Note: the PDK is modified. The flow below ran on ASAP7 with modified .lib files, in which the cells' delays, pin capacitances and power were randomly rescaled. The results are therefore not those of the original ASAP7. The other PDK files (.lef, .gds, wire RC) are unchanged.

==> src/rtl/lif_iterate_core.sv <==
// ----------------------------------------------------------------------------
// lif_iterate_core: time-multiplexed leaky integrate-and-fire layer, one neuron per cycle
// Revision: 1.0
// ----------------------------------------------------------------------------
`default_nettype none

module lif_iterate_core #(
  parameter int N          = 16,
  parameter int W_WIDTH    = 3,
  parameter int V_WIDTH    = 8,
  parameter int LEAK_SHIFT = 2,
  parameter int THRESH     = 10
) (
  input  logic                       clk,
  input  logic                       rst,
  input  logic                       start,
  input  logic                       spike_in,
  input  logic                       w_we,
  input  logic [$clog2(N)-1:0]       w_addr,
  input  logic signed [W_WIDTH-1:0]  w_data,
  input  logic [$clog2(N)-1:0]       v_sel,
  output logic signed [V_WIDTH-1:0]  v_out,
  output logic                       busy,
  output logic                       done,
  output logic [N-1:0]               spike_out
);

  localparam int c_aw = $clog2(N);
  localparam int c_vx = V_WIDTH + 2;
  localparam logic signed [c_vx-1:0]    c_vmax   = c_vx'((2 ** (V_WIDTH - 1)) - 1);
  localparam logic signed [c_vx-1:0]    c_vmin   = c_vx'(-(2 ** (V_WIDTH - 1)));
  localparam logic signed [V_WIDTH-1:0] c_thresh = V_WIDTH'(THRESH);
  localparam logic [c_aw-1:0]           c_last   = c_aw'(N - 1);

  typedef enum logic [1:0] {
    S_IDLE = 2'd0,
    S_RUN  = 2'd1,
    S_DONE = 2'd2
  } state_t;

  state_t                     r_state;
  state_t                     w_state_nxt;
  logic [c_aw-1:0]            r_idx;
  logic                       r_spk;
  logic [N-1:0]               r_fire;
  logic signed [V_WIDTH-1:0]  r_v [N];
  logic signed [W_WIDTH-1:0]  r_w [N];

  logic signed [c_vx-1:0]     w_vx;
  logic signed [c_vx-1:0]     w_wx;
  logic signed [c_vx-1:0]     w_leak;
  logic signed [c_vx-1:0]     w_sum;
  logic signed [V_WIDTH-1:0]  w_vsat;
  logic                       w_fire;

  // Shared datapath: operands always come from the neuron currently addressed by r_idx
  assign w_vx = {{2{r_v[r_idx][V_WIDTH-1]}}, r_v[r_idx]};
  assign w_wx = {{(c_vx - W_WIDTH){r_w[r_idx][W_WIDTH-1]}}, r_w[r_idx]};

  generate
    if (LEAK_SHIFT == 0) begin : g_no_leak
      assign w_leak = '0;
    end else begin : g_leak
      assign w_leak = w_vx >>> LEAK_SHIFT;
    end
  endgenerate

  assign w_sum = w_vx - w_leak + (r_spk ? w_wx : '0);

  always_comb begin
    w_vsat = w_sum[V_WIDTH-1:0];
    if (w_sum > c_vmax) begin
      w_vsat = c_vmax[V_WIDTH-1:0];
    end else if (w_sum < c_vmin) begin
      w_vsat = c_vmin[V_WIDTH-1:0];
    end
  end

  assign w_fire = (w_vsat >= c_thresh);

  always_comb begin
    w_state_nxt = r_state;
    busy        = 1'b0;
    done        = 1'b0;
    case (r_state)
      S_IDLE: begin
        if (start) begin
          w_state_nxt = S_RUN;
        end
      end
      S_RUN: begin
        busy = 1'b1;
        if (r_idx == c_last) begin
          w_state_nxt = S_DONE;
        end
      end
      S_DONE: begin
        busy        = 1'b1;
        done        = 1'b1;
        w_state_nxt = S_IDLE;
      end
      default: begin
        w_state_nxt = S_IDLE;
      end
    endcase
  end

  always_ff @(posedge clk) begin
    if (rst) begin
      r_state   <= S_IDLE;
      r_idx     <= '0;
      r_spk     <= 1'b0;
      r_fire    <= '0;
      spike_out <= '0;
      for (int i = 0; i < N; i++) begin
        r_v[i] <= '0;
        r_w[i] <= '0;
      end
    end else begin
      r_state <= w_state_nxt;
      // A write landing on the neuron being processed takes effect after this cycle
      if (w_we && (int'(w_addr) < N)) begin
        r_w[w_addr] <= w_data;
      end
      case (r_state)
        S_IDLE: begin
          if (start) begin
            r_spk  <= spike_in;
            r_fire <= '0;
            r_idx  <= '0;
          end
        end
        S_RUN: begin
          if (w_fire) begin
            r_v[r_idx]    <= '0;
            r_fire[r_idx] <= 1'b1;
          end else begin
            r_v[r_idx] <= w_vsat;
          end
          r_idx <= r_idx + 1'b1;
        end
        S_DONE: begin
          spike_out <= r_fire;
        end
        default: begin
        end
      endcase
    end
  end

  assign v_out = r_v[v_sel];

endmodule

`default_nettype wire

==> config.mk <==
export PLATFORM = asap7
export DESIGN_NAME = lif_iterate_core
export DESIGN_NICKNAME = d
export VERILOG_FILES = /design/src/rtl/lif_iterate_core.sv
export SDC_FILE = /design/constraint.sdc
export NUM_CORES = 1
export LEC_CHECK = 0
export ABC_AREA = 1
export BC_NLDM_LIB_FILES = /design/modified/asap7sc7p5t_AO_RVT_FF_nldm_211120.lib /design/modified/asap7sc7p5t_INVBUF_RVT_FF_nldm_220122.lib /design/modified/asap7sc7p5t_OA_RVT_FF_nldm_211120.lib /design/modified/asap7sc7p5t_SIMPLE_RVT_FF_nldm_211120.lib /design/modified/asap7sc7p5t_SEQ_RVT_FF_nldm_220123.lib
export BUFFER_PORTS_ARGS = -buffer_cell BUFx2_ASAP7_75t_R
export CAP_MARGIN = 30
export CORE_MARGIN = 1.2
export CORE_UTILIZATION = 60
export CORNER = BC
export DETAILED_ROUTE_END_ITERATION = 8
export GPL_TIMING_DRIVEN = 0
export PLACE_DENSITY = 0.84
export SLEW_MARGIN = 15
export SYNTH_ARGS = -nofsm -noshare
export SYNTH_HDL_FRONTEND = slang
export SYNTH_SLANG_ARGS = --single-unit
==> constraint.sdc <==
# times in ps, capacitances in fF
create_clock -name clk -period 1940 [get_ports clk]
set_input_delay 97 -clock clk [delete_from_list [all_inputs] [get_ports clk]]
set_output_delay 97 -clock clk [all_outputs]
set_load 2 [all_outputs]
==> asap7_excerpts/config.mk <==
# From asap7/config.mk (excerpt)
# A value set with ?= is a default, which the design's own settings replace.
export DONT_USE_CELLS          = *x1p*_ASAP7* *xp*_ASAP7*
export DONT_USE_CELLS          += SDF* ICG*
export IO_PLACER_H             ?= M4
export IO_PLACER_V             ?= M5
export PLACE_DENSITY ?= 0.60
export MIN_ROUTING_LAYER       ?= M2
export MIN_CLK_ROUTING_LAYER   ?= M4
export MAX_ROUTING_LAYER       ?= M7
==> asap7_excerpts/tech.lef <==
# From asap7/lef/asap7_tech_1x_201209.lef (excerpt)
LAYER M1
  TYPE ROUTING ;
  DIRECTION VERTICAL ;
  PITCH 0.036 ;
  WIDTH 0.018 ;
END M1
LAYER M2
  TYPE ROUTING ;
  DIRECTION HORIZONTAL ;
  WIDTH 0.018 ;
  PITCH 0.045 0.036 ;
END M2
LAYER M3
  TYPE ROUTING ;
  DIRECTION VERTICAL ;
  PITCH 0.036 ;
  WIDTH 0.018 ;
END M3
LAYER M4
  TYPE ROUTING ;
  DIRECTION HORIZONTAL ;
  PITCH 0.048 ;
  WIDTH 0.024 ;
END M4
LAYER M5
  TYPE ROUTING ;
  DIRECTION VERTICAL ;
  PITCH 0.048 ;
  WIDTH 0.024 ;
END M5
LAYER M6
  TYPE ROUTING ;
  DIRECTION HORIZONTAL ;
  PITCH 0.064 ;
  WIDTH 0.032 ;
END M6
LAYER M7
  TYPE ROUTING ;
  DIRECTION VERTICAL ;
  PITCH 0.064 ;
  WIDTH 0.032 ;
  TYPE ROUTING ;
  DIRECTION VERTICAL ;
END M7
# From asap7/lef/asap7sc7p5t_28_R_1x_220121a.lef (excerpt)
SITE asap7sc7p5t
  CLASS CORE ;
  SIZE 0.054 BY 0.270 ;
END asap7sc7p5t
==> asap7_excerpts/setRC.tcl <==
# From asap7/setRC.tcl (excerpt)
# kohm/um and fF/um, for estimates until the routed wires are extracted.
set_layer_rc -layer M2 -resistance 4.62311E-02 -capacitance 1.84542E-01
set_layer_rc -layer M3 -resistance 3.63251E-02 -capacitance 1.53955E-01
set_layer_rc -layer M4 -resistance 2.03083E-02 -capacitance 1.89434E-01
set_layer_rc -layer M5 -resistance 1.93005E-02 -capacitance 1.71593E-01
set_layer_rc -layer M6 -resistance 1.18619E-02 -capacitance 1.76146E-01
set_layer_rc -layer M7 -resistance 1.25311E-02 -capacitance 1.47030E-01
set_wire_rc -signal -resistance 3.23151E-02 -capacitance 1.73323E-01
set_wire_rc -clock -resistance 5.13971E-02 -capacitance 1.44549E-01
==> asap7_excerpts/modified/cells.lib <==
/* modified .lib (not the original values) */
/* An excerpt, not the whole library; the values are the modified ones that the flow read. It holds,
   for a selection of cell families, the type with the most instances after synthesis (run 1). Some
   cells of the worst setup path after layout (run 1) are included. Some of that path's arcs have
   their delay table, with only the index points near the path's slews and loads. Where several
   tables fit an arc's edges, the slowest sets its delay; tables that set no delay on this path are
   left out. Further tables are examples, with their first few index points only. All files have the
   units and conditions of the first. Other cells, attributes and tables are omitted. */
/* /design/modified/asap7sc7p5t_AO_RVT_FF_nldm_211120.lib (modified) */
library (asap7sc7p5t_AO_RVT_FF_nldm_211120) {
  delay_model : table_lookup;
  capacitive_load_unit (1,ff);
  leakage_power_unit : "1pW";
  time_unit : "1ps";
  voltage_unit : "1V";
  input_threshold_pct_fall : 50;
  input_threshold_pct_rise : 50;
  nom_voltage : 0.77;
  output_threshold_pct_fall : 50;
  output_threshold_pct_rise : 50;
  slew_lower_threshold_pct_fall : 10;
  slew_lower_threshold_pct_rise : 10;
  slew_upper_threshold_pct_fall : 90;
  slew_upper_threshold_pct_rise : 90;
  lu_table_template (delay_template_7x7_x1) {
    variable_1 : input_net_transition;
    variable_2 : total_output_net_capacitance;
  }
  power_lut_template (power_template_7x7_x1) {
    variable_1 : input_transition_time;
    variable_2 : total_output_net_capacitance;
  }
  cell (AO21x1_ASAP7_75t_R) {
    area : 0.08748;
    leakage_power () {
      value : 123.843;
    }
    pin (Y) {
      direction : output;
      function : "(A1 * A2) + (B)";
      timing () {
        related_pin : "B";
        timing_sense : positive_unate;
        timing_type : combinational;
        when : "(!A1 * A2)";
        cell_fall (delay_template_7x7_x1) {
          index_1 ("20, 40, 80");
          index_2 ("0.72, 1.44, 2.88");
          values ( \
            "26.3745, 29.5738, 35.0896", \
            "31.051, 34.3725, 40.0017", \
            "38.035, 41.5155, 47.3321" \
          );
        }
      }
      internal_power () {
        related_pin : "B";
        when : "(!A1 * !A2)";
        rise_power (power_template_7x7_x1) {
          index_1 ("5, 10, 20");
          index_2 ("0.72, 1.44, 2.88");
          values ( \
            "0.139511, 0.146074, 0.151766", \
            "0.132812, 0.138212, 0.144104", \
            "0.12889, 0.133785, 0.140007" \
          );
        }
      }
    }
    pin (A1) {
      direction : input;
      capacitance : 0.76881;
    }
    pin (A2) {
      direction : input;
      capacitance : 0.786375;
    }
    pin (B) {
      direction : input;
      capacitance : 0.786734;
    }
  }
}
/* /design/modified/asap7sc7p5t_INVBUF_RVT_FF_nldm_220122.lib (modified) */
library (asap7sc7p5t_INVBUF_RVT_FF_nldm_211120) {
  lu_table_template (delay_template_7x7_x1) {
    variable_1 : input_net_transition;
    variable_2 : total_output_net_capacitance;
  }
  cell (BUFx2_ASAP7_75t_R) {
    area : 0.0729;
    leakage_power () {
      value : 166.129;
    }
    pin (Y) {
      direction : output;
      function : "A";
    }
    pin (A) {
      direction : input;
      capacitance : 0.744384;
    }
  }
  cell (BUFx6f_ASAP7_75t_R) {
    area : 0.1458;
    pin (Y) {
      direction : output;
      function : "A";
      timing () {
        related_pin : "A";
        timing_sense : positive_unate;
        timing_type : combinational;
        cell_fall (delay_template_7x7_x1) {
          index_1 ("10, 20, 40, 80");
          index_2 ("2.88, 5.76, 11.52, 23.04");
          values ( \
            "24.1908, 27.1212, 32.1185, 40.9008", \
            "29.7575, 32.7333, 37.639, 46.4164", \
            "37.747, 40.8879, 46.0211, 54.9878", \
            "48.9538, 52.3693, 57.8898, 67.1702" \
          );
        }
      }
    }
    pin (A) {
      direction : input;
      capacitance : 1.71978;
    }
  }
  cell (INVx1_ASAP7_75t_R) {
    area : 0.04374;
    leakage_power () {
      value : 75.6696;
    }
    pin (Y) {
      direction : output;
      function : "!A";
      timing () {
        related_pin : "A";
        timing_sense : negative_unate;
        timing_type : combinational;
        cell_fall (delay_template_7x7_x1) {
          index_1 ("20, 40");
          index_2 ("1.44, 2.88, 5.76");
          values ( \
            "15.9515, 22.5435, 33.3612", \
            "20.4362, 29.3501, 42.7823" \
          );
        }
      }
    }
    pin (A) {
      direction : input;
      capacitance : 0.970877;
    }
  }
}
/* /design/modified/asap7sc7p5t_OA_RVT_FF_nldm_211120.lib (modified) */
library (asap7sc7p5t_OA_RVT_FF_nldm_211120) {
  lu_table_template (delay_template_7x7_x1) {
    variable_1 : input_net_transition;
    variable_2 : total_output_net_capacitance;
  }
  cell (OA211x2_ASAP7_75t_R) {
    area : 0.11664;
    leakage_power () {
      value : 136.239;
    }
    pin (Y) {
      direction : output;
      function : "(A1 * B * C) + (A2 * B * C)";
    }
    pin (A1) {
      direction : input;
      capacitance : 0.671046;
    }
    pin (A2) {
      direction : input;
      capacitance : 0.70732;
    }
    pin (B) {
      direction : input;
      capacitance : 0.541901;
    }
    pin (C) {
      direction : input;
      capacitance : 0.554604;
    }
  }
  cell (OAI21x1_ASAP7_75t_R) {
    area : 0.11664;
    pin (Y) {
      direction : output;
      function : "(!A1 * !A2) + (!B)";
      timing () {
        related_pin : "B";
        timing_sense : negative_unate;
        timing_type : combinational;
        when : "(!A1 * A2)";
        cell_fall (delay_template_7x7_x1) {
          index_1 ("80, 160, 320");
          index_2 ("0.72, 1.44");
          values ( \
            "26.7446, 32.6837", \
            "33.5746, 41.5635", \
            "42.0644, 52.1528" \
          );
        }
      }
    }
    pin (A1) {
      direction : input;
      capacitance : 1.53662;
    }
    pin (A2) {
      direction : input;
      capacitance : 1.33786;
    }
    pin (B) {
      direction : input;
      capacitance : 1.70982;
    }
  }
}
/* /design/modified/asap7sc7p5t_SIMPLE_RVT_FF_nldm_211120.lib (modified) */
library (asap7sc7p5t_SIMPLE_RVT_FF_nldm_250407) {
  lu_table_template (delay_template_7x7) {
    variable_1 : input_net_transition;
    variable_2 : total_output_net_capacitance;
  }
  power_lut_template (power_template_7x7) {
    variable_1 : input_transition_time;
    variable_2 : total_output_net_capacitance;
  }
  cell (AND2x2_ASAP7_75t_R) {
    area : 0.08748;
    cell_leakage_power : 192.832;
    leakage_power () {
      value : 192.832;
    }
    pin (Y) {
      direction : output;
      function : "(A * B)";
      timing () {
        related_pin : "A";
        timing_sense : positive_unate;
        timing_type : combinational;
        cell_fall (delay_template_7x7) {
          index_1 ("40, 80, 160");
          index_2 ("1.44, 2.88");
          values ( \
            "32.6061, 35.6702", \
            "42.302, 45.6218", \
            "56.294, 59.9882" \
          );
        }
      }
    }
    pin (A) {
      direction : input;
      capacitance : 0.808704;
    }
    pin (B) {
      direction : input;
      capacitance : 0.825126;
    }
  }
  cell (FAx1_ASAP7_75t_R) {
    area : 0.20412;
    cell_leakage_power : 283.589;
    leakage_power () {
      value : 283.589;
    }
    pin (CON) {
      direction : output;
      function : "(!A * !B) + (!A * !CI) + (!B * !CI)";
      timing () {
        related_pin : "CI";
        timing_sense : negative_unate;
        timing_type : combinational;
        when : "(!A * B)";
        cell_rise (delay_template_7x7) {
          index_1 ("10, 20, 40");
          index_2 ("2.88, 5.76");
          values ( \
            "45.7293, 71.6495", \
            "51.044, 77.0589", \
            "62.0293, 88.0563" \
          );
        }
      }
    }
    pin (SN) {
      direction : output;
      function : "(A * B * !CI) + (A * !B * CI) + (!A * B * CI) + (!A * !B * !CI)";
    }
    pin (A) {
      direction : input;
      capacitance : 2.30891;
    }
    pin (B) {
      direction : input;
      capacitance : 2.53344;
    }
    pin (CI) {
      direction : input;
      capacitance : 1.86596;
    }
  }
  cell (NAND2x1_ASAP7_75t_R) {
    area : 0.08748;
    cell_leakage_power : 83.246;
    leakage_power () {
      value : 83.246;
    }
    pin (Y) {
      direction : output;
      function : "(!A) + (!B)";
      timing () {
        related_pin : "B";
        timing_sense : negative_unate;
        timing_type : combinational;
        cell_fall (delay_template_7x7) {
          index_1 ("20, 40");
          index_2 ("0.72, 1.44, 2.88");
          values ( \
            "8.35438, 11.0541, 15.3444", \
            "10.0054, 13.6285, 19.3035" \
          );
        }
      }
      internal_power () {
        related_pin : "B";
        rise_power (power_template_7x7) {
          index_1 ("5, 10");
          index_2 ("0.72, 1.44, 2.88");
          values ( \
            "0.442876, 0.484207, 0.522024", \
            "0.403929, 0.439788, 0.481497" \
          );
        }
      }
    }
    pin (A) {
      direction : input;
      capacitance : 1.20846;
    }
    pin (B) {
      direction : input;
      capacitance : 1.21022;
    }
  }
  cell (NOR2x1_ASAP7_75t_R) {
    area : 0.08748;
    cell_leakage_power : 76.6077;
    leakage_power () {
      value : 76.6077;
    }
    pin (Y) {
      direction : output;
      function : "(!A * !B)";
      timing () {
        related_pin : "A";
        timing_sense : negative_unate;
        timing_type : combinational;
        cell_fall (delay_template_7x7) {
          index_1 ("20, 40");
          index_2 ("0.72, 1.44, 2.88");
          values ( \
            "13.4606, 16.316, 21.1049", \
            "17.327, 21.0846, 27.3082" \
          );
        }
      }
    }
    pin (A) {
      direction : input;
      capacitance : 1.13302;
    }
    pin (B) {
      direction : input;
      capacitance : 1.14836;
    }
  }
  cell (OR2x2_ASAP7_75t_R) {
    area : 0.08748;
    cell_leakage_power : 159.131;
    leakage_power () {
      value : 159.131;
    }
    pin (Y) {
      direction : output;
      function : "(A) + (B)";
      timing () {
        related_pin : "A";
        timing_sense : positive_unate;
        timing_type : combinational;
        cell_rise (delay_template_7x7) {
          index_1 ("5, 10");
          index_2 ("1.44, 2.88, 5.76");
          values ( \
            "16.7119, 19.4676, 24.3256", \
            "18.5379, 21.2865, 26.1535" \
          );
        }
      }
    }
    pin (A) {
      direction : input;
      capacitance : 0.72339;
    }
    pin (B) {
      direction : input;
      capacitance : 0.720773;
    }
  }
  cell (XOR2x2_ASAP7_75t_R) {
    area : 0.16038;
    cell_leakage_power : 167.183;
    leakage_power () {
      value : 167.183;
    }
    pin (Y) {
      direction : output;
      function : "(A * !B) + (!A * B)";
      timing () {
        related_pin : "A";
        timing_sense : non_unate;
        timing_type : combinational;
        cell_rise (delay_template_7x7) {
          index_1 ("5, 10, 20");
          index_2 ("1.44, 2.88");
          values ( \
            "26.7568, 29.7514", \
            "28.4565, 31.4558", \
            "31.4124, 34.4142" \
          );
        }
      }
    }
    pin (A) {
      direction : input;
      capacitance : 1.35432;
    }
    pin (B) {
      direction : input;
      capacitance : 1.47117;
    }
  }
}
/* /design/modified/asap7sc7p5t_SEQ_RVT_FF_nldm_220123.lib (modified) */
library (asap7sc7p5t_SEQ_RVT_FF_nldm_220123) {
  lu_table_template (delay_template_7x7) {
    variable_1 : input_net_transition;
    variable_2 : total_output_net_capacitance;
  }
  power_lut_template (passive_power_template_7x1) {
    variable_1 : input_transition_time;
  }
  cell (DFFHQNx1_ASAP7_75t_R) {
    area : 0.2916;
    leakage_power () {
      value : 200.428;
    }
    pin (QN) {
      direction : output;
      function : "IQN";
      timing () {
        related_pin : "CLK";
        timing_sense : non_unate;
        timing_type : rising_edge;
        cell_fall (delay_template_7x7) {
          index_1 ("20, 40");
          index_2 ("1.44, 2.88");
          values ( \
            "56.0463, 64.1269", \
            "61.536, 69.6147" \
          );
        }
      }
    }
    pin (CLK) {
      direction : input;
      capacitance : 0.51679;
      internal_power () {
        when : "(!D * !QN)";
        fall_power (passive_power_template_7x1) {
          index_1 ("5, 10, 20");
          values ( \
            "1.219, 1.20916, 1.2004" \
          );
        }
      }
    }
    pin (D) {
      direction : input;
      capacitance : 0.615136;
    }
    ff (IQN,IQNN) {
      clocked_on : "CLK";
      next_state : "!D";
    }
  }
}
The following results are with the modified .lib, not the original.
======== The excerpt's cells in the synthesized netlist (run 1) ========
instances and area
  cell                           count  area (sq um)
  NAND2x1                        359    31.405
  DFFHQNx1                       219    63.860
  INVx1                          214    9.360
  AO21x1                         211    18.458
  NOR2x1                         93     8.136
  BUFx2                          75     5.468
  AND2x2                         43     3.762
  OR2x2                          23     2.012
  OA211x2                        20     2.333
  OAI21x1                        16     1.866
  XOR2x2                         8      1.283
  BUFx6f                         7      1.021
  FAx1                           5      1.021
  types not in the excerpt (18)  410    56.527
  total                          1703   206.511

======== Slew, load and delay along the final worst setup path (run 1) ========
Loads are pin plus wire capacitance. Wire resistance can move a delay away from a plain table lookup.
start of the path
  kind .................................... register to register
  launch clock arrival .................... 153.2 ps
arcs
  cell           pins     edges       wire delay to the input (ps)  input transition (ps)  fanout  load (fF)  arc delay (ps)
  DFFHQNx1       CLK->QN  rise->fall  0.0                           26.7                   1       1.48       58.0
  BUFx4f         A->Y     fall->fall  0.1                           24.6                   6       10.59      42.2
  BUFx4f         A->Y     fall->fall  2.4                           33.8                   10      15.51      50.8
  BUFx6f         A->Y     fall->fall  6.4                           49.1                   10      18.57      51.3
  AO21x1         B->Y     fall->fall  7.4                           46.3                   1       1.32       34.9
  NAND2x1        B->Y     fall->rise  0.1                           15.7                   1       1.40       12.6
  NAND2x1        B->Y     rise->fall  0.1                           20.2                   1       2.18       13.1
  NOR2x1         B->Y     fall->rise  0.5                           27.4                   1       1.96       18.4
  NOR2x1         A->Y     rise->fall  0.4                           24.7                   2       2.84       22.3
  NAND2x1        B->Y     fall->rise  0.2                           26.9                   2       2.31       19.1
  INVx1          A->Y     rise->fall  0.1                           24.6                   1       1.98       19.5
  FAx1           CI->CON  fall->rise  0.2                           24.9                   2       2.98       54.6
  (+8 left out)  --       --          --                            --                     --      --         --
  BUFx2          A->Y     rise->rise  0.1                           58.7                   8       15.35      74.6
  OAI21x1        B->Y     rise->fall  1.2                           94.7                   1       1.20       32.2
  NAND2x1        A->Y     fall->rise  0.0                           40.7                   1       1.31       21.2
  NOR2x1         A->Y     rise->fall  0.1                           22.6                   1       1.27       16.2
  NAND2x1        A->Y     fall->rise  0.1                           23.5                   1       1.37       17.0
  NAND2x1        A->Y     rise->fall  0.1                           21.3                   2       5.27       19.3
  AND2x2         A->Y     fall->fall  2.1                           40.0                   1       1.81       33.3
  BUFx6f         A->Y     fall->fall  0.1                           12.0                   6       10.16      31.4
  BUFx12f        A->Y     fall->fall  0.8                           23.6                   10      28.61      40.8
  BUFx12f        A->Y     fall->fall  5.0                           37.9                   10      18.55      42.3
  NAND3x1        A->Y     fall->rise  5.9                           32.3                   1       1.37       18.0
  NAND2x1        B->Y     rise->fall  0.2                           36.1                   1       0.83       10.2
at the end point
  arrival ................................. 1269.2 ps
  required time ........................... 2083.7 ps
  slack ................................... 814.4 ps

The following results are with the modified .lib, not the original.
==> summary.md, run 1 <==
| Metric | Value |
|---|---|
| Final TNS setup | `0 ps` |
| Post-synthesis cell area | `slightly above 200 µm²` |
| Vias per std cell | `8.142` |
| Fmax | `just under 900 MHz` |
| Port Buf Inserts | `39` |
| Commonest non-fill, non-tap cell in the layout | `NAND2x1` |
| Run status | `completed` |
| Slowest Stage Delay on Critical Path | `about 91 ps` |
| Netlist cell types | `31` |
| CP startpoint kind | `register` |
| Max Slew Vio Count | `0` |
| Leading post-synthesis cells by cell area | `DFFHQNx1 31%, NAND2x1 15%, NAND3x1 15%, AO21x1 8.9%, INVx1 4.5%` |
| Share of cells above drive strength 1 | `around 18%` |
| Clock Path Buffers | `3` |
| RSZ-0062 raised after global routing | `false` |
| Detailed-router iteration count before antenna repair | `4` |
| Syn Nets | `around 1700` |
| Most used cell, CP | `NAND2x1` |
| Ports | `42` |
| H-tree depth | `1` |
| Pin count of the biggest net entering global routing | `15` |
| Initial Util | `between 60% and 70%` |
| Fill cells | `approximately 1700` |
| Die Ht | `20.95 µm` |
| Worst Path Required | `2084 ps` |
| Number of global-route vias before repair | `between 10000 and 15000` |
| Worst-skew pair later-pin latency | `154 ps` |
| Worst-path clk slew | `~27 ps` |
| Mean post-synth cell area | `~0.12 µm²` |
| Area Growth Syn to Fin | `5.895%` |
| Relative slew slack | `52.80%` |
| Hold Vio Cnt, Final | `0` |
| Synth warn | `1` |
| Setup slack at placement | `around 840 ps` |
| Tmin final | `approximately 1100 ps` |
| Die area | `439.0 µm²` |
| Final period util | `~58%` |
| Crit-path max FO | `10` |
| Final ANT Viol Nets | `0` |
| Pwr Density | `2804 mW/mm²` |
| First-pass GRT wire length | `roughly 7700 µm` |
| CTS root buffer | `BUFx4` |
| R2R Setup Slk | `about 800 ps` |
| Total Wirelength | `about 5200 µm` |
| DRC viols | `0` |
| Arr. time, crit path | `1269 ps` |
| Syn Inst Count | `1703` |
| GRT Residual Overflow | `0` |
| Final worst slack | `approximately 800 ps` |
| Leak | `202.8 nW` |
| Core area | `between 300 and 400 µm²` |
| Area fraction of the dominant cell type after synthesis | `30.92%` |
| Initial DRC count | `430` |
| Hold/Removal Path Class | `input port to register` |
| Final net count | `between 1500 and 2000` |
| Maximum capacitance violations | `0` |
| RePlAce Congestion | `roughly 0.64` |
| Cts bufs inserted | `22` |
| All-Layer GR Usage | `between 10% and 20%` |
| Via count | `between 15000 and 20000` |
| Post-CTS Setup Inserts | `0` |
| Final HPWL DP | `between 3000 and 4000 µm` |
| Kind of critical path | `register to register` |
| Final setup viols | `0` |
| Top cell type by total area after synthesis | `DFFHQNx1` |
| Most frequent cells in the layout | `359 x NAND2x1, 219 x DFFHQNx1, 218 x INVx1` |
| Max VDD drop | `between 0.7 and 0.8 mV` |
| Seq cells post-synth | `roughly 220` |
| Slowest stage cell on the critical path | `FAx1` |
| Max Clock Skew | `roughly 14 ps` |
| CP Capture Type | `register` |
| Routed len/inst | `about 2.7 µm` |
| Worst slew pin tran | `around 150 ps` |
| CTS tree | `built` |
| FP Rows | `68` |
| Sequential area share after synthesis | `a little under a third` |
| Inserted Diodes | `0` |
| Die Width | `20.95 µm` |
| CTS sink cnt | `~220` |
report_power, final:
part | switching [mW] | leakage (nW) | internal [mW]
registers | 0.00169 | 48.0 | 0.286
clock network | 0.0649 | 7.85 | 0.0881
logic | 0.111 | 147 | 0.0617
flip-flops by register name (all words and copies together) (netlist names), named ones only:
register,count
r_fire,16
r_idx,4
r_spk,1
r_state,2
r_v,128
r_w,48
spike_out,16
synth_stat cells, drive strengths merged:
cell type    n
NAND2      368
AO32        51
AO21       211
AOI21       33
NOR3         1
AOI211       4
OAI22       11
AO221        5
OA21        19
OR2         23
AND3        31
AND2        43
OR3          1
NOR2        93
INV        219
OAI21       16
FA           5
XOR2         8
BUF        109
OA211       20
DFFHQN     219
AO22        14
NAND3      194
XNOR2        5
final cells by class:
cell class / instances / area, µm² / area share [%]
flip-flops and latches: 219 / 63.86 / 29.20
plain buffers: 109 / 9.900 / 4.527
clock buffers: 30 / 4.505 / 2.060
clock inverters: 9 / 0.4957 / 0.2267
repair buffers: 44 / 3.208 / 1.467
well taps: 136 / 3.966 / 1.813
inverters: 219 / 9.681 / 4.427
multi-input cells: 1156 / 123.1 / 56.28
worst max-delay path, delay by kind of cell, from the launching register on:
kind	cells	cell delay (ps)
fa+ha+maj	4	279
buf+inv	11	457
simple gates	12	221
compound gates	2	67
flops	1	58
stage by stage:
| step | power (mW) | instances | utilization, % | hold WS [ps] | area [µm²] |
|---|---|---|---|---|---|
| 2_1_floorplan | 0.4458 | 1703 | - | 55.92 | 206.5 |
| 3_3_place_gp | 0.4677 | 1878 | 62.91 | 57.36 | 213.3 |
| 3_5_place_dp | 0.4688 | 1878 | 62.91 | 57.82 | 213.3 |
| 4_1_cts | 0.6101 | 1921 | 64.47 | 1.347 | 218.6 |
| 5_1_grt | 0.6216 | 1922 | 64.50 | 2.452 | 218.7 |
| 6_report | 0.6133 | 1922 | 64.50 | 5.101 | 218.7 |
kinds of logic after synthesis:
kind of cell,synth area share (%)
buffers and inverters,9.482
and+or+nand+nor,39.08
adders and majority gates,0.4942
DFF,30.92
xor gates and xnor gates,1.010
AOI/OAI and AO/OA,19.01
final timing paths:
| kind | to | cells past startpoint | from |
|---|---|---|---|
| max | r_v[1][0] | 29 | register |
| max reg2reg | r_v[1][0] | 29 | register |
| min reg2reg | r_fire[2] | 1 | r_fire[2] |
| min | r_v[4][5] | 4 | rst |
metal layers:
metal  part of all wire, %  routed length, µm  global-route usage, %  vias to the layer above
M7                       0                  0                      0                        -
M6                   0.096                  5                      0                        0
M5                     2.6                135                  2.219                       10
M4                      17                884                  4.834                      179
M3                      47               2444                  28.32                     1427
M2                      33               1736                  33.10                     8341
M1                       -                  -                      -                     5692
repair_timing:
item                      CTS  global route
hold buffers                4             1
gates resized for setup     0             0
hold endpoints to repair   19             1
Power figures use the tool's default switching activity.
==> run 2, diff against run 1 <==
- clock period: 1940 -> 1120 ps (I/O delays scaled with it)
The following results are with the modified .lib, not the original.
==> summary.md, run 2 (same netlist as run 1, synthesis figures left out) <==
| Metric | Value |
|---|---|
| Run status | `completed` |
| Core area | `339.1 µm² (unchanged)` |
| Inserted Diodes | `0 (unchanged)` |
| CTS sink cnt | `219 (unchanged)` |
| Max VDD drop | `1.313 mV (+72%)` |
| First-pass GRT wire length | `7740 µm (+0.38%)` |
| Commonest non-fill, non-tap cell in the layout | `NAND2x1` |
| Tmin final | `1078 ps (-47.80 ps)` |
| Worst-skew pair later-pin latency | `153 ps (about the same)` |
| R2R Setup Slk | `42 ps (-772 ps)` |
| Vias per std cell | `8.062 (-0.98%)` |
| DRC viols | `0 (unchanged)` |
| Final ANT Viol Nets | `0 (unchanged)` |
| Fill cells | `1718 (+0.53%)` |
| FP Rows | `68 (unchanged)` |
| Clock group share of total power | `24.9% (about the same)` |
| RePlAce Congestion | `0.6423 (unchanged)` |
| Leak | `204.8 nW (+0.98%)` |
| Placed cells | `1878 (unchanged)` |
| Register share of total power | `46.8% (about the same)` |
| Via count | `15673 (+0.15%)` |
| P_int | `0.7581 mW (+74%)` |
| Max reg flops | `128 (unchanged)` |
| Final HPWL DP | `3848 µm (unchanged)` |
| Hold/Removal Path Class | `input port to register` |
| Hold Vio Cnt, Final | `0 (unchanged)` |
| Worst slew pin tran | `154.3 ps (+3.232 ps)` |
| Maximum capacitance violations | `0 (unchanged)` |
| Final period util | `96.23% (+38 points)` |
| Share of cells above drive strength 1 | `18.97% (+1.1 points)` |
| Finished Layout Cells | `1944 (+1.1%)` |
| Reg2reg end | `r_v[1][0]` |
| Worst-path clk slew | `26 ps (about the same)` |
| Setup crit end | `r_v[1][0]` |
| Largest regs | `r_v (128), r_w (48)` |
| Cts bufs inserted | `22 (unchanged)` |
| Hold Path Origin | `w_addr[3]` |
| CTS tree | `built` |
| H-tree depth | `1 (unchanged)` |
| Max Clock Skew | `13.37 ps (-0.3708 ps)` |
| Hold_ws | `4.243 ps (-0.8582 ps)` |
| Crit-path max FO | `10 (unchanged)` |
| Slowest Stage Delay on Critical Path | `91 ps (about the same)` |
| Pwr Density | `4834 mW/mm² (+72%)` |
| Routed len/inst | `2.687 µm (-0.83%)` |
| Combinational share of power | `28.3% (+0.2 points)` |
| Ports | `42 (unchanged)` |
| GRT Residual Overflow | `0 (unchanged)` |
| Initial DRC count | `426 (-0.93%)` |
| Die Ht | `20.95 µm (unchanged)` |
| Area Growth Syn to Fin | `6.679%` |
| Port Buf Inserts | `39 (unchanged)` |
| Pin count of the biggest net entering global routing | `15 (unchanged)` |
| Most frequent cells in the layout | `359 x NAND2x1, 218 x INVx1, 218 x DFFHQNx1` |
| Initial Util | `60.90% (unchanged)` |
| Fmax | `927.9 MHz (+4.4%)` |
| Net Switching | `0.3066 mW (+73%)` |
| Worst Path Required | `1264 ps (-820 ps)` |
| Arr. time, crit path | `1221 ps (-48 ps)` |
| Relative slew slack | `51.79% (-1.0 points)` |
| CTS root buffer | `BUFx4` |
| All-Layer GR Usage | `14.15% (+0.049 points)` |
| Kind of critical path | `register to register` |
| Die Width | `20.95 µm (unchanged)` |
| Max Slew Vio Count | `0 (unchanged)` |
| Final net count | `1814 (+1.2%)` |
| Detailed-router iteration count before antenna repair | `4 (unchanged)` |
| Largest reg by FF count | `r_v` |
| Final setup viols | `0 (unchanged)` |
| Total Wirelength | `5223 µm (+0.31%)` |
| Worst Reg-to-Reg Cells | `28 (-3.4%)` |
| Register area | `63.88 µm² (about the same)` |
| Net Sw Frac | `28.79% (-0.099 points)` |
| Number of global-route vias before repair | `14047 (+0.90%)` |
| CP Capture Type | `register` |
| Area of the multi-input gates | `123.1 µm² (unchanged)` |
| Slowest stage cell on the critical path | `FAx1` |
| Clock Path Buffers | `3 (unchanged)` |
| Most used cell, CP | `NAND2x1` |
| Die area | `439.0 µm² (unchanged)` |
| CP startpoint kind | `register` |
## run 2: per-layer routing
layer	vias to the layer above	track usage [%]	wire length (µm)
M5	7	2.219	121
M4	161	4.772	915
M6	0	0	7
M2	8334	33.19	1710
M3	1435	28.51	2469
M7	-	0	0
M1	5736	-	-
## run 2: through the flow
stage               total power, mW  cell area, µm²  setup TNS, ps  worst slack (ps)  utilization (%)
global route                  1.080           220.3         -3.102            -1.340            64.97
global placement             0.8100           213.3              0             26.96            62.91
floorplan                    0.7720           206.5              0             121.6                -
detailed placement           0.8119           213.3              0             16.09            62.91
CTS                           1.058           220.1              0             8.490            64.93
finish                        1.065           220.3              0             42.24            64.97
## run 2: worst max-delay path: cells and delay by family, from the launching register on
family	cells	cell delay, ps
AO/OA/AOI/OAI	2	38
buffers and inverters	10	404
adder cells (fa/ha/maj)	4	278
AND/OR/NAND/NOR	12	241
flip-flops	1	82
## run 2: timing repair
item | in CTS | in global routing
resized for setup | 0 | 4
setup endpoints to repair | 0 | 101
setup buffers | 0 | 3
hold endpoints to repair | 53 | 2
hold buffers | 25 | 1
## run 2: power groups by stage
stage | Combinational, mW | Sequential (mW) | Clock, mW
3_3_place_gp | 0.292 | 0.518 | 0
3_5_place_dp | 0.294 | 0.518 | 0
4_1_cts | 0.296 | 0.498 | 0.264
6_report | 0.302 | 0.498 | 0.265
5_1_grt | 0.308 | 0.499 | 0.274
2_1_floorplan | 0.254 | 0.518 | 0
## run 2: worst min-delay path by stage
stage	slack, ps	endpoint	cells after the start
2_1_floorplan	56	r_fire[10]	1
3_3_place_gp	57	r_fire[11]	1
3_5_place_dp	58	r_fire[2]	1
4_1_cts	0.2	r_w[1][2]	4
5_1_grt	2	r_w[1][2]	4
6_report	4	r_w[1][2]	4
## run 2: final cells by class
| cell class | count | area share, % |
|---|---|---|
| repair buffers | 68 | 2.270 |
| well taps | 136 | 1.800 |
| multi-input cells | 1156 | 55.86 |
| clock inverters | 9 | 0.2250 |
| clock buffers | 30 | 2.045 |
| flip-flops and latches | 219 | 28.99 |
| inverters | 219 | 4.394 |
| plain buffers | 107 | 4.408 |
==> run 3, diff against run 2 <==
- REMOVE_ABC_BUFFERS: default -> 1
The following results are with the modified .lib, not the original.
==> summary.md, run 3 (same netlist as run 1, synthesis figures left out) <==
| Metric | Value |
|---|---|
| Initial DRC count | `340 (-20%)` |
| Max Clock Skew | `10.68 ps (-2.691 ps)` |
| Worst-skew pair later-pin latency | `148 ps (-5 ps)` |
| Kind of critical path | `register to register` |
| Tmin final | `1093 ps (+15.12 ps)` |
| GRT Residual Overflow | `0 (unchanged)` |
| Arr. time, crit path | `1238 ps (+17 ps)` |
| Hold/Removal Path Class | `input port to register` |
| Vias per std cell | `7.798 (-3.3%)` |
| Worst slew pin tran | `232.5 ps (+78.29 ps)` |
| Via count | `14871 (-5.1%)` |
| FP Rows | `68 (unchanged)` |
| Slowest Stage Delay on Critical Path | `84 ps (-8 ps)` |
| Final ANT Viol Nets | `0 (unchanged)` |
| Relative slew slack | `27.33% (-24 points)` |
| Die area | `439.0 µm² (unchanged)` |
| Core Util, Final | `65.39% (+0.42 points)` |
| Pin count of the biggest net entering global routing | `42 (+27)` |
| CTS sink cnt | `219 (unchanged)` |
| Hold_ws | `11.54 ps (+7.293 ps)` |
| Initial Util | `60.90% (unchanged)` |
| CTS tree | `built` |
| Detailed-router iteration count before antenna repair | `4 (unchanged)` |
| H-tree depth | `1 (unchanged)` |
| Fmax | `915.0 MHz (-1.4%)` |
| Largest reg by FF count | `r_v` |
| Final setup viols | `0 (unchanged)` |
| Most frequent cells in the layout | `359 x NAND2x1, 216 x DFFHQNx1, 211 x INVx1, 211 x AO21x1, 194 x NAND3x1` |
| Core area | `339.1 µm² (unchanged)` |
| Max reg flops | `128 (unchanged)` |
| Ports | `42 (unchanged)` |
| RePlAce Congestion | `0.5496 (-14%)` |
| Worst Path Required | `1265 ps (about the same)` |
| Leak | `211.6 nW (+3.3%)` |
| Power Total | `1.072 mW (+0.68%)` |
| Placed Area | `212.5 µm² (-0.39%)` |
| Worst Reg-to-Reg Cells | `30 (+7.1%)` |
| Share of cells above drive strength 1 | `17.79% (-1.2 points)` |
| Hold Vio Cnt, Final | `0 (unchanged)` |
| Routed len/inst | `2.343 µm (-13%)` |
| Commonest non-fill, non-tap cell in the layout | `NAND2x1` |
| Die Width | `20.95 µm (unchanged)` |
| Clock Path Buffers | `3 (unchanged)` |
| Area Growth Syn to Fin | `7.364%` |
| All-Layer GR Usage | `12.08% (-2.1 points)` |
| Final HPWL DP | `3065 µm (-20%)` |
| CTS root buffer | `BUFx4` |
| Die Ht | `20.95 µm (unchanged)` |
| CP startpoint kind | `register` |
| Total Wirelength | `4469 µm (-14%)` |
| Number of global-route vias before repair | `13545 (-3.6%)` |
| Max Slew Vio Count | `0 (unchanged)` |
| First-pass GRT wire length | `6883 µm (-11%)` |
| Finished Layout Cells | `1907 (-1.9%)` |
| Placed cells | `1832 (-2.4%)` |
| Final worst slack | `27.12 ps (-15.12 ps)` |
| Crit-path max FO | `41 (+31)` |
| Largest regs | `r_v (128), r_w (48)` |
| Cts bufs inserted | `21 (-4.5%)` |
| Final period util | `97.58% (+1.4 points)` |
| Slowest stage cell on the critical path | `FAx1` |
| Post-route cell area | `221.7 µm² (+0.64%)` |
| Hold path cells | `5 (+1)` |
| DRC viols | `0 (unchanged)` |
| Setup slack at placement | `-401.0 ps (-417.0 ps)` |
| Final net count | `1779 (-1.9%)` |
| Max VDD drop | `1.690 mV (+29%)` |
| Worst-path clk slew | `29 ps (+3 ps)` |
| Port Buf Inserts | `41 (+5.1%)` |
| Most used cell, CP | `NAND2x1` |
| Pwr Density | `4836 mW/mm² (about the same)` |
| Maximum capacitance violations | `0 (unchanged)` |
| Inserted Diodes | `0 (unchanged)` |
| CP Capture Type | `register` |
| Run status | `completed` |
| Final TNS setup | `0 ps (unchanged)` |
-- run 3: changes by cell type in the layout (fill, tap and decap cells not counted), sizes merged --
cell and delta:
BUF -36, INV -1
-- run 3: power breakdown --
part | total (mW) | switching (mW) | internal [mW]
logic | 0.326 | 0.187 | 0.138
registers | 0.499 | 0.00280 | 0.496
clock network | 0.248 | 0.108 | 0.140
-- run 3: worst paths after layout --
path         startpoint   endpoint  slack [ps]
min                 rst  r_v[1][3]          12
max reg2reg    register  r_v[8][5]          27
max            register  r_v[8][5]          27
min reg2reg   r_fire[6]  r_fire[6]          59
-- run 3: per-layer routing --
metal | routed length, µm | up-vias | part of all wire (%) | GRT usage (%)
M7 | 0 | - | 0 | 0
M6 | 0 | 0 | 0 | 0
M5 | 82 | 0 | 1.8 | 1.877
M4 | 548 | 89 | 12 | 2.133
M3 | 2270 | 1031 | 51 | 25.81
M2 | 1567 | 8087 | 35 | 28.36
M1 | - | 5664 | - | -
-- run 3: timing repair --
action	CTS	global route
setup buffers	15	7
setup endpoints to repair	125	78
hold buffers	16	0
gates cloned	6	0
gates resized for setup	16	2
hold endpoints to repair	52	0
pin swaps	4	3
-- run 3: layout make-up --
class / count / area [µm²]
Timing Repair Buffer: 139 / 15.85
Fill cell: 1643 / 117.4
Inverter: 219 / 10.02
Timing Repair inverter: 2 / 0.1750
Clock buffer: 30 / 4.287
Sequential cell: 219 / 63.93
Clock inverter: 6 / 0.3353
Multi-Input combinational cell: 1156 / 123.2
Tap cell: 136 / 3.966
-- run 3: worst max-delay path, delay by kind of cell (launching register included) --
kind / cells / cell delay [ps]
fa+ha+maj: 2 / 130
xor+xnor: 1 / 44
buf+inv: 8 / 294
simple gates: 17 / 388
flops: 1 / 81
compound gates: 2 / 70
